File: config.mk
export PLATFORM = asap7
export DESIGN_NAME = pd_relock_seq
export DESIGN_NICKNAME = d
export VERILOG_FILES = /design/src/rtl/pd_relock_seq.sv
export SDC_FILE = /design/constraint.sdc
export NUM_CORES = 1
export LEC_CHECK = 0
export BUFFER_PORTS_ARGS = -buffer_cell BUFx3_ASAP7_75t_R
export CORE_UTILIZATION = 47
export CORNER = WC
export DETAILED_ROUTE_END_ITERATION = 8
export PLACE_DENSITY = 0.66
export SYNTH_ARGS = -nofsm -noshare
export SYNTH_HDL_FRONTEND = slang
export SYNTH_SLANG_ARGS = --single-unit
File: constraint.sdc
# times in ps, capacitances in fF
create_clock -name clk_ext -period 772 [get_ports clk_ext]
set_clock_uncertainty 20 [all_clocks]
set_input_delay 77.2 -clock clk_ext [delete_from_list [all_inputs] [get_ports clk_ext]]
set_output_delay 77.2 -clock clk_ext [all_outputs]
set_load 0.5 [all_outputs]
File: src/rtl/pd_relock_seq.sv
// FMDLL false-lock recovery: holds PD/CP in reset, releases in order, declares lock on PD quiet.
// Request path latency 2 clk_ext edges (sync + edge detect); no backpressure, outputs decode state.
module pd_relock_seq #(
   parameter int unsigned INIT_CYC   = 16,
   parameter int unsigned SETTLE_CYC = 4,
   parameter int unsigned LOCK_CYC   = 32,
   parameter int unsigned LOSS_CYC   = 8,
   parameter int unsigned ACQ_TO     = 1024,
   parameter int unsigned CNT_W      = 8
) (
   input  logic             clk_ext,
   input  logic             rst,
   input  logic             reset_pd_req,
   input  logic             up,
   input  logic             dn,
   output logic             pd_rst,
   output logic             cp_init,
   output logic             lock,
   output logic             relock_pulse,
   output logic [CNT_W-1:0] relock_cnt
);

   typedef enum logic [3:0] {
      INIT   = 4'b0001,
      SETTLE = 4'b0010,
      ACQ    = 4'b0100,
      LOCKED = 4'b1000
   } state_t;

   localparam logic [15:0] INIT_LAST   = 16'(INIT_CYC - 1);
   localparam logic [15:0] SETTLE_LAST = 16'(SETTLE_CYC - 1);
   localparam logic [15:0] ACQ_LAST    = 16'(ACQ_TO - 1);
   localparam logic [15:0] LOCK_N      = 16'(LOCK_CYC);
   localparam logic [15:0] LOSS_N      = 16'(LOSS_CYC);

   state_t      state, nxt;
   logic        req_s1, req_s2, req_d;
   logic        req_rise;
   logic        quiet;
   logic        restart;
   logic        recov;
   logic [15:0] cnt;
   logic [15:0] streak, streak_nxt, streak_inc;

   assign req_rise   = req_s2 & ~req_d;
   assign quiet      = ~up & ~dn;
   assign streak_inc = streak + 16'd1;

   always_ff @(posedge clk_ext or posedge rst) begin
      if (rst) begin
         req_s1 <= 1'b0;
         req_s2 <= 1'b0;
         req_d  <= 1'b0;
      end else begin
         req_s1 <= reset_pd_req;
         req_s2 <= req_s1;
         req_d  <= req_s2;
      end
   end

   always_ff @(posedge clk_ext or posedge rst) begin
      if (rst) state <= INIT;
      else     state <= nxt;
   end

   // Priority inside each state: request > lock/loss decision > acquisition timeout.
   always_comb begin
      nxt        = state;
      restart    = 1'b0;
      recov      = 1'b0;
      streak_nxt = streak;
      case (state)
         INIT: begin
            if (req_rise)               restart = 1'b1;
            else if (cnt == INIT_LAST)  nxt = SETTLE;
         end
         SETTLE: begin
            if (req_rise) begin
               nxt   = INIT;
               recov = 1'b1;
            end else if (cnt == SETTLE_LAST) begin
               nxt = ACQ;
            end
         end
         ACQ: begin
            streak_nxt = quiet ? streak_inc : 16'd0;
            if (req_rise) begin
               nxt   = INIT;
               recov = 1'b1;
            end else if (quiet && streak_inc == LOCK_N) begin
               nxt = LOCKED;
            end else if (cnt == ACQ_LAST) begin
               nxt   = INIT;
               recov = 1'b1;
            end
         end
         LOCKED: begin
            streak_nxt = quiet ? 16'd0 : streak_inc;
            if (req_rise) begin
               nxt   = INIT;
               recov = 1'b1;
            end else if (!quiet && streak_inc == LOSS_N) begin
               nxt = ACQ;
            end
         end
         default: nxt = INIT;
      endcase
   end

   always_ff @(posedge clk_ext or posedge rst) begin
      if (rst) begin
         cnt          <= 16'd0;
         streak       <= 16'd0;
         relock_pulse <= 1'b0;
         relock_cnt   <= '0;
      end else begin
         cnt          <= (nxt != state || restart) ? 16'd0 : cnt + 16'd1;
         streak       <= (nxt != state) ? 16'd0 : streak_nxt;
         relock_pulse <= recov;
         if (recov && relock_cnt != {CNT_W{1'b1}})
            relock_cnt <= relock_cnt + CNT_W'(1);
      end
   end

   assign cp_init = (state == INIT);
   assign pd_rst  = (state == INIT) || (state == SETTLE);
   assign lock    = (state == LOCKED);

endmodule

File: asap7_excerpts/config.mk
# Excerpt of asap7/config.mk
# The design's config.mk overrides what is set with ?=.
export DONT_USE_CELLS          = *x1p*_ASAP7* *xp*_ASAP7*
export DONT_USE_CELLS          += SDF* ICG*
export MIN_ROUTING_LAYER       ?= M2
export MIN_CLK_ROUTING_LAYER   ?= M4
export MAX_ROUTING_LAYER       ?= M7
File: asap7_excerpts/tech.lef
# Excerpt of asap7/lef/asap7_tech_1x_201209.lef
LAYER M1
  TYPE ROUTING ;
  DIRECTION VERTICAL ;
  PITCH 0.036 ;
  WIDTH 0.018 ;
END M1
LAYER M2
  TYPE ROUTING ;
  DIRECTION HORIZONTAL ;
  WIDTH 0.018 ;
  PITCH 0.045 0.036 ;
END M2
LAYER M3
  TYPE ROUTING ;
  DIRECTION VERTICAL ;
  PITCH 0.036 ;
  WIDTH 0.018 ;
END M3
LAYER M4
  TYPE ROUTING ;
  DIRECTION HORIZONTAL ;
  PITCH 0.048 ;
  WIDTH 0.024 ;
END M4
LAYER M5
  TYPE ROUTING ;
  DIRECTION VERTICAL ;
  PITCH 0.048 ;
  WIDTH 0.024 ;
END M5
LAYER M6
  TYPE ROUTING ;
  DIRECTION HORIZONTAL ;
  PITCH 0.064 ;
  WIDTH 0.032 ;
END M6
LAYER M7
  TYPE ROUTING ;
  DIRECTION VERTICAL ;
  PITCH 0.064 ;
  WIDTH 0.032 ;
  TYPE ROUTING ;
  DIRECTION VERTICAL ;
END M7
# Excerpt of asap7/lef/asap7sc7p5t_28_R_1x_220121a.lef
SITE asap7sc7p5t
  CLASS CORE ;
  SIZE 0.054 BY 0.270 ;
END asap7sc7p5t
File: asap7_excerpts/setRC.tcl
# Excerpt of asap7/setRC.tcl
# Resistance in kohm and capacitance in fF, per um of wire. Final timing uses extracted values instead.
set_layer_rc -layer M2 -resistance 4.62311E-02 -capacitance 1.84542E-01
set_layer_rc -layer M3 -resistance 3.63251E-02 -capacitance 1.53955E-01
set_layer_rc -layer M4 -resistance 2.03083E-02 -capacitance 1.89434E-01
set_layer_rc -layer M5 -resistance 1.93005E-02 -capacitance 1.71593E-01
set_layer_rc -layer M6 -resistance 1.18619E-02 -capacitance 1.76146E-01
set_layer_rc -layer M7 -resistance 1.25311E-02 -capacitance 1.47030E-01
set_wire_rc -signal -resistance 3.23151E-02 -capacitance 1.73323E-01
set_wire_rc -clock -resistance 5.13971E-02 -capacitance 1.44549E-01
File: asap7_excerpts/cells.lib
/* Excerpt of the cell library that the flow read, with its values unchanged. It holds, for a
   selection of cell families, the type with the most instances after synthesis. Some cells of the
   worst setup path after synthesis are included. Delay tables are given for some arcs of that path,
   cut to the rows and columns near its slews and loads. Where several tables fit an arc's edges,
   the slowest sets its delay; tables that set no delay on this path are left out. All files have
   the units and conditions of the first. Everything else is left out. */
/* asap7/lib/NLDM/asap7sc7p5t_INVBUF_RVT_SS_nldm_220122.lib.gz */
library (asap7sc7p5t_INVBUF_RVT_SS_nldm_211120) {
  delay_model : table_lookup;
  capacitive_load_unit (1,ff);
  leakage_power_unit : "1pW";
  time_unit : "1ps";
  voltage_unit : "1V";
  input_threshold_pct_fall : 50;
  input_threshold_pct_rise : 50;
  nom_temperature : 100;
  nom_voltage : 0.63;
  output_threshold_pct_fall : 50;
  output_threshold_pct_rise : 50;
  slew_lower_threshold_pct_fall : 10;
  slew_lower_threshold_pct_rise : 10;
  slew_upper_threshold_pct_fall : 90;
  slew_upper_threshold_pct_rise : 90;
  operating_conditions (PVT_0P63V_100C) {
    process : 1;
    temperature : 100;
    voltage : 0.63;
  }
  lu_table_template (delay_template_7x7_x1) {
    variable_1 : input_net_transition;
    variable_2 : total_output_net_capacitance;
  }
  cell (BUFx6f_ASAP7_75t_R) {
    area : 0.1458;
    pin (Y) {
      direction : output;
      function : "A";
      timing () {
        related_pin : "A";
        timing_sense : positive_unate;
        timing_type : combinational;
        cell_rise (delay_template_7x7_x1) {
          index_1 ("40, 80, 160");
          index_2 ("2.88, 5.76");
          values ( \
            "32.6793, 36.4116", \
            "41.9632, 45.89", \
            "55.0518, 59.2984" \
          );
        }
      }
    }
    pin (A) {
      direction : input;
      capacitance : 1.11924;
    }
  }
  cell (INVx1_ASAP7_75t_R) {
    area : 0.04374;
    leakage_power () {
      value : 707.158;
    }
    pin (Y) {
      direction : output;
      function : "!A";
    }
    pin (A) {
      direction : input;
      capacitance : 0.578766;
    }
  }
}
/* asap7/lib/NLDM/asap7sc7p5t_OA_RVT_SS_nldm_211120.lib.gz */
library (asap7sc7p5t_OA_RVT_SS_nldm_211120) {
  lu_table_template (delay_template_7x7_x1) {
    variable_1 : input_net_transition;
    variable_2 : total_output_net_capacitance;
  }
  cell (OA22x2_ASAP7_75t_R) {
    area : 0.1458;
    pin (Y) {
      direction : output;
      function : "(A1 * B1) + (A1 * B2) + (A2 * B1) + (A2 * B2)";
      timing () {
        related_pin : "A2";
        timing_sense : positive_unate;
        timing_type : combinational;
        when : "(!A1 * B1 * !B2)";
        cell_rise (delay_template_7x7_x1) {
          index_1 ("10, 20, 40");
          index_2 ("1.44, 2.88");
          values ( \
            "32.5131, 38.3", \
            "35.5877, 41.3911", \
            "42.2757, 48.0093" \
          );
        }
      }
    }
    pin (A1) {
      direction : input;
      capacitance : 0.505509;
    }
    pin (A2) {
      direction : input;
      capacitance : 0.543659;
    }
    pin (B1) {
      direction : input;
      capacitance : 0.46075;
    }
    pin (B2) {
      direction : input;
      capacitance : 0.51334;
    }
  }
}
/* asap7/lib/NLDM/asap7sc7p5t_SEQ_RVT_SS_nldm_220123.lib */
library (asap7sc7p5t_SEQ_RVT_SS_nldm_220123) {
  lu_table_template (delay_template_7x7) {
    variable_1 : input_net_transition;
    variable_2 : total_output_net_capacitance;
  }
  cell (DFFASRHQNx1_ASAP7_75t_R) {
    area : 0.37908;
    leakage_power () {
      value : 4004.39;
    }
    pin (QN) {
      direction : output;
      function : "IQN";
      timing () {
        related_pin : "CLK";
        timing_sense : non_unate;
        timing_type : rising_edge;
        cell_fall (delay_template_7x7) {
          index_1 ("5, 10");
          index_2 ("2.88, 5.76, 11.52");
          values ( \
            "103.894, 124.444, 157.11", \
            "105.75, 126.286, 158.988" \
          );
        }
      }
    }
    pin (CLK) {
      direction : input;
      capacitance : 0.433982;
    }
    pin (D) {
      direction : input;
      capacitance : 0.527811;
    }
    pin (RESETN) {
      direction : input;
      capacitance : 0.704025;
    }
    pin (SETN) {
      direction : input;
      capacitance : 1.02641;
    }
    ff (IQN,IQNN) {
      clear : "!SETN";
      clocked_on : "CLK";
      next_state : "!D";
      preset : "!RESETN";
    }
  }
}
/* asap7/lib/NLDM/asap7sc7p5t_SIMPLE_RVT_SS_nldm_211120.lib.gz */
library (asap7sc7p5t_SIMPLE_RVT_SS_nldm_211120) {
  lu_table_template (delay_template_7x7_x1) {
    variable_1 : input_net_transition;
    variable_2 : total_output_net_capacitance;
  }
  cell (AND4x1_ASAP7_75t_R) {
    area : 0.10206;
    leakage_power () {
      value : 1383.4;
    }
    pin (Y) {
      direction : output;
      function : "(A * B * C * D)";
      timing () {
        related_pin : "D";
        timing_sense : positive_unate;
        timing_type : combinational;
        cell_rise (delay_template_7x7_x1) {
          index_1 ("10, 20, 40");
          index_2 ("0.72, 1.44, 2.88");
          values ( \
            "44.5257, 51.027, 62.0362", \
            "46.4281, 52.9465, 63.9305", \
            "49.7909, 56.275, 67.2258" \
          );
        }
      }
    }
    pin (A) {
      direction : input;
      capacitance : 0.553061;
    }
    pin (B) {
      direction : input;
      capacitance : 0.510941;
    }
    pin (C) {
      direction : input;
      capacitance : 0.507309;
    }
    pin (D) {
      direction : input;
      capacitance : 0.526481;
    }
  }
  cell (NOR2x1_ASAP7_75t_R) {
    area : 0.08748;
    leakage_power () {
      value : 1352.53;
    }
    pin (Y) {
      direction : output;
      function : "(!A * !B)";
    }
    pin (A) {
      direction : input;
      capacitance : 0.940205;
    }
    pin (B) {
      direction : input;
      capacitance : 0.955654;
    }
  }
  cell (XNOR2x1_ASAP7_75t_R) {
    area : 0.17496;
    pin (Y) {
      direction : output;
      function : "(A * B) + (!A * !B)";
      timing () {
        related_pin : "B";
        timing_sense : positive_unate;
        timing_type : combinational;
        when : "A";
        cell_fall (delay_template_7x7_x1) {
          index_1 ("20, 40, 80, 160");
          index_2 ("0.72, 1.44");
          values ( \
            "31.0089, 34.7693", \
            "37.6758, 41.4012", \
            "47.159, 50.9787", \
            "59.9418, 64.0794" \
          );
        }
      }
    }
    pin (A) {
      direction : input;
      capacitance : 1.3931;
    }
    pin (B) {
      direction : input;
      capacitance : 1.40192;
    }
  }
}
# The excerpt's cells in the synthesized netlist
[synth_cell_usage]
columns = ["cell_type", "count", "area_um2"]
rows = [
  ["DFFASRHQNx1", 48, 18.196],
  ["INVx1", 37, 1.618],
  ["AND4x1", 24, 2.449],
  ["NOR2x1", 20, 1.750],
  ["BUFx6f", 4, 0.583],
  ["OA22x2", 3, 0.437],
  ["XNOR2x1", 1, 0.175],
  ["other types (32)", 170, 18.400],
  ["total", 307, 43.609],
]

# Worst setup path after synthesis, arc by arc
# Ideal clock, no wire load.
[synth_path_start]
path_type = "reg2reg"
launch_clock_arrival_ps = 0.0
[synth_arcs]
columns = ["cell_type", "pins", "edge_in_out", "input_slew_ps", "fanout", "output_load_fF", "arc_delay_ps", "t_out_ps"]
rows = [
  ["DFFASRHQNx1", "CLK to QN", "rise to fall", 0.0, 6, 3.48, 106.3, 106.3],
  ["OR5x2", "E to Y", "fall to fall", 65.7, 6, 3.94, 109.0, 215.3],
  ["OR4x1", "B to Y", "fall to fall", 47.1, 3, 2.86, 78.0, 293.2],
  ["XNOR2x1", "B to Y", "fall to fall", 44.7, 2, 0.82, 39.3, 332.5],
  ["AO221x1", "C to Y", "fall to fall", 21.9, 1, 1.12, 51.4, 384.0],
  ["BUFx6f", "A to Y", "fall to fall", 23.3, 7, 4.40, 31.7, 415.7],
  ["OR4x1", "B to Y", "fall to fall", 14.9, 2, 1.27, 60.1, 475.8],
  ["AOI221x1", "A2 to Y", "fall to rise", 28.2, 8, 4.97, 67.1, 542.9],
  ["BUFx6f", "A to Y", "rise to rise", 118.2, 10, 5.20, 51.5, 594.4],
  ["AND4x1", "D to Y", "rise to rise", 22.5, 1, 0.54, 45.3, 639.6],
  ["OA22x2", "A2 to Y", "rise to rise", 21.3, 1, 0.53, 32.3, 672.0],
]
[synth_capture]
arrival_time_ps = 672.0
required_ps = 718.0
path_slack_ps = 46.0

==> flow_summary.ini <==
[route]
drc = 0
ant_nets = 0
wl_m3_um = 383
m4_length_um = 69
routed_via_density = 6.98
first_pass_iters = 4
drt-m2-wl_um = 315
drt_wl_total_um = 779
post_drt_wl_per_cell_um = 1.75
vias = 3111
drt-initial-drc-count = 88

[clock_network]
htree_levels = 2
numCtsBuffers = 5
cts.root.buffer_cell = BUFx2
cts_max_path_buffers = 2
clock_latency_ps = 85
clkTransAtPathRegs_ps = 67
cts_tree = built
cts.sinks = 48

[power]
switching_share_pct = 33.5
p_leak_nw = 560
ir_drop_uv = 749
power_frac_comb_pct = 16.1
p_sw_uw = 28.5
clockPowerShare_pct = 34.2
seqPwrFrac_pct = 49.7
p_per_area_nw_per_um2 = 1720
internal-power_uw = 56.0

[synth]
ys_types = 39
yosys_warnings = 1
postSynthCellCount = 307
yosysTopAreaCell = DFFASRHQNx1
syn_area_um2 = 43.6
synth_area_per_cell_um2 = 0.142
synth_comb_area_leader = simple AND/OR/NAND/NOR gates
synthAdderAreaFrac_pct = 0
synth_xor_xnor_area_share_pct = 5.18
yosys.area_share.simple_pct = 32.1
yosys-top-cells-area = DFFASRHQNx1, AND4x1, NOR2x1
synth-compound-area-share_pct = 13.8
ys_ff_latch = 48
synth.top_cell.area_share_pct = 41.7
ys_seq_area_share_pct = 41.7
synth_ff_type = DFFASRHQNx1
async_flop_share_pct = 100

[timing]
setup_viol = 0
setup_slack_ps = 16.4
hold_viol_final = 0
fin_tns_setup_ps = 0
fmax_mhz = 1320
period_minus_slack_ps = 756
grt_setup_unrepaired = false
worstMarginPinSlew_ps = 232
slew_viol_final = 0
min_period_over_period_pct = 97.9
slew_headroom_pct = 27.5

[critical_path]
startpoint_type = flip-flop
arrival_ps = 793
worstSetupPathType = reg -> reg
endpoint_kind = flip-flop
cp.required_ps = 809
cp_max_fo = 19

[grt]
use_m4_pct = 1.86
overflow = 0
grt_pass1_wl_um = 1280
use_m2_pct = 17.0
grt_pass1_vias = 2806
track_usage_pct = 7.08
use_m3_pct = 14.3
grt_max_degree = 35
top_usage_layer = M2

[min_path]
hold_class = in -> reg

[die]
rows = 35
die_h_um = 11.6
die_w_um = 11.6
core_area_um2 = 90.3
ios = 17
dieArea_um2 = 135
initial_core_util_pct = 48.3

[status]
outcome = completed

[placed_design]
io_buffers = 16
place_congestion = 0.583
pre_cts_slack_ps = 30.2
hpwl_um = 559

[final_layout]
fin_nets = 380
multi_input_area_um2 = 22.3
drive_gt1_share_pct = 28.2
syn_to_final_growth_pct = 13.2
seqCellArea_um2 = 18.2
insertedDiodeCount = 0
n_fill_cell = 521

[job]
drv_cap = 0
==> through the flow <==
stage | instance area [µm²] | hold WS, ps | instances | util (%) | power, mW
2_1_floorplan | 45.7 | 38.3 | 354 | - | 0.0554
3_5_place_dp | 48.2 | 51.4 | 433 | 53.4 | 0.0571
6_report | 49.4 | 11.1 | 446 | 54.6 | 0.0851
5_1_grt | 49.4 | 1.50 | 446 | 54.6 | 0.0888
3_3_place_gp | 48.2 | 49.5 | 433 | 53.4 | 0.0568
4_1_cts | 49.1 | 7.59 | 443 | 54.4 | 0.0859
==> synth_stat cells, types with 3 or more instances <==
cell type    count
AND2x2          14
AND3x1          16
AND4x1          24
AND4x2           5
AND5x1           3
AO21x1           4
AO221x2         10
AOI21x1          4
BUFx2            7
BUFx3            3
BUFx6f           4
DFFASRHQNx1     48
INVx1           37
NAND2x1         14
NOR2x1          20
NOR3x1           3
OA211x2          3
OA21x2           6
OA22x2           3
OAI21x1          7
OR2x2            9
OR3x1           20
OR4x1           12
XNOR2x2          6
XOR2x2           7
==> power by group through the flow <==
stage | registers, mW | logic (mW) | clock network (mW)
6_report | 0.0423 | 0.0137 | 0.0291
5_1_grt | 0.0425 | 0.0146 | 0.0317
4_1_cts | 0.0423 | 0.0137 | 0.0299
3_5_place_dp | 0.0435 | 0.0136 | 0
3_3_place_gp | 0.0435 | 0.0133 | 0
2_1_floorplan | 0.0432 | 0.0122 | 0
==> flip-flops by register name (all words and copies together) (netlist names) <==
signal	count
req_s1	1
relock_cnt	8
req_s2	1
req_d	1
cnt	16
relock_pulse	1
state	4
streak	16
==> metal layers <==
metal | vias to the layer above | share of wire (%)
M1 | 1181 | -
M2 | 1746 | 40
M3 | 168 | 49
M4 | 16 | 8.9
M5 | 0 | 1.4
M6 | 0 | 0
M7 | - | 0
==> worst max-delay path, stage by stage, from the launching register on <==
cell         delay (ps)
DFFASRHQNx1         128
OR5x2               111
OR4x1                82
XNOR2x1              27
AO221x1              64
OA21x2               52
AO22x2               72
AND4x2              103
AO221x2              64
==> what timing repair did <==
item,in CTS,in global routing
hold endpoints to repair,1,0
endpoints found under the setup margin,0,12
hold buffers,2,0
setup buffers,0,3
gates resized for setup,0,0
==> layout make-up <==
type                            instances  share of cell area (%)
Clock inverter                          1                   0.148
Tie cell                               48                    4.25
Inverter                               37                    3.31
Timing Repair Buffer                   29                    4.84
Tap cell                               70                    4.14
Clock buffer                            7                    1.30
Sequential cell                        48                    36.9
Multi-Input combinational cell        206                    45.1
==> cell families after synthesis <==
group                     count (synthesis)
and+or+nand+nor                         146
buffers and inverters                    52
DFF                                      48
AOI/OAI and AO/OA                        46
xor gates and xnor gates                 14
other                                     1
==> cells in the final DEF, fill, tap and decap left out, drive strengths merged, types with 2 or more instances in the layout <==
| master | instances |
|---|---|
| AO221 | 12 |
| AOI21 | 4 |
| OAI22 | 2 |
| OA21 | 6 |
| NAND2 | 14 |
| DFFASRHQN | 48 |
| OA211 | 3 |
| NOR2 | 20 |
| AO21 | 4 |
| OR2 | 9 |
| OR5 | 3 |
| AND4 | 29 |
| TIEHI | 48 |
| BUF | 36 |
| XNOR2 | 7 |
| OR3 | 20 |
| AND2 | 15 |
| XOR2 | 7 |
| NOR3 | 3 |
| OA22 | 3 |
| INV | 38 |
| OAI21 | 7 |
| AO32 | 2 |
| AND5 | 3 |
| OR4 | 12 |
| AND3 | 17 |
==> path summary, 6_finish.rpt <==
path                                   start   endpoint  slack (ps)  cells past startpoint
worst max-delay path               streak[3]  streak[4]          16                      8
worst min-delay path            reset_pd_req     req_s1          11                      3
worst max register to register     streak[3]  streak[4]          16                      8
worst min register to register        req_s1     req_s2          49                      1
max in group asynchronous                rst   state[0]         520                      3
min in group asynchronous                rst    cnt[13]          17                      2
Power figures use the tool's default switching activity.
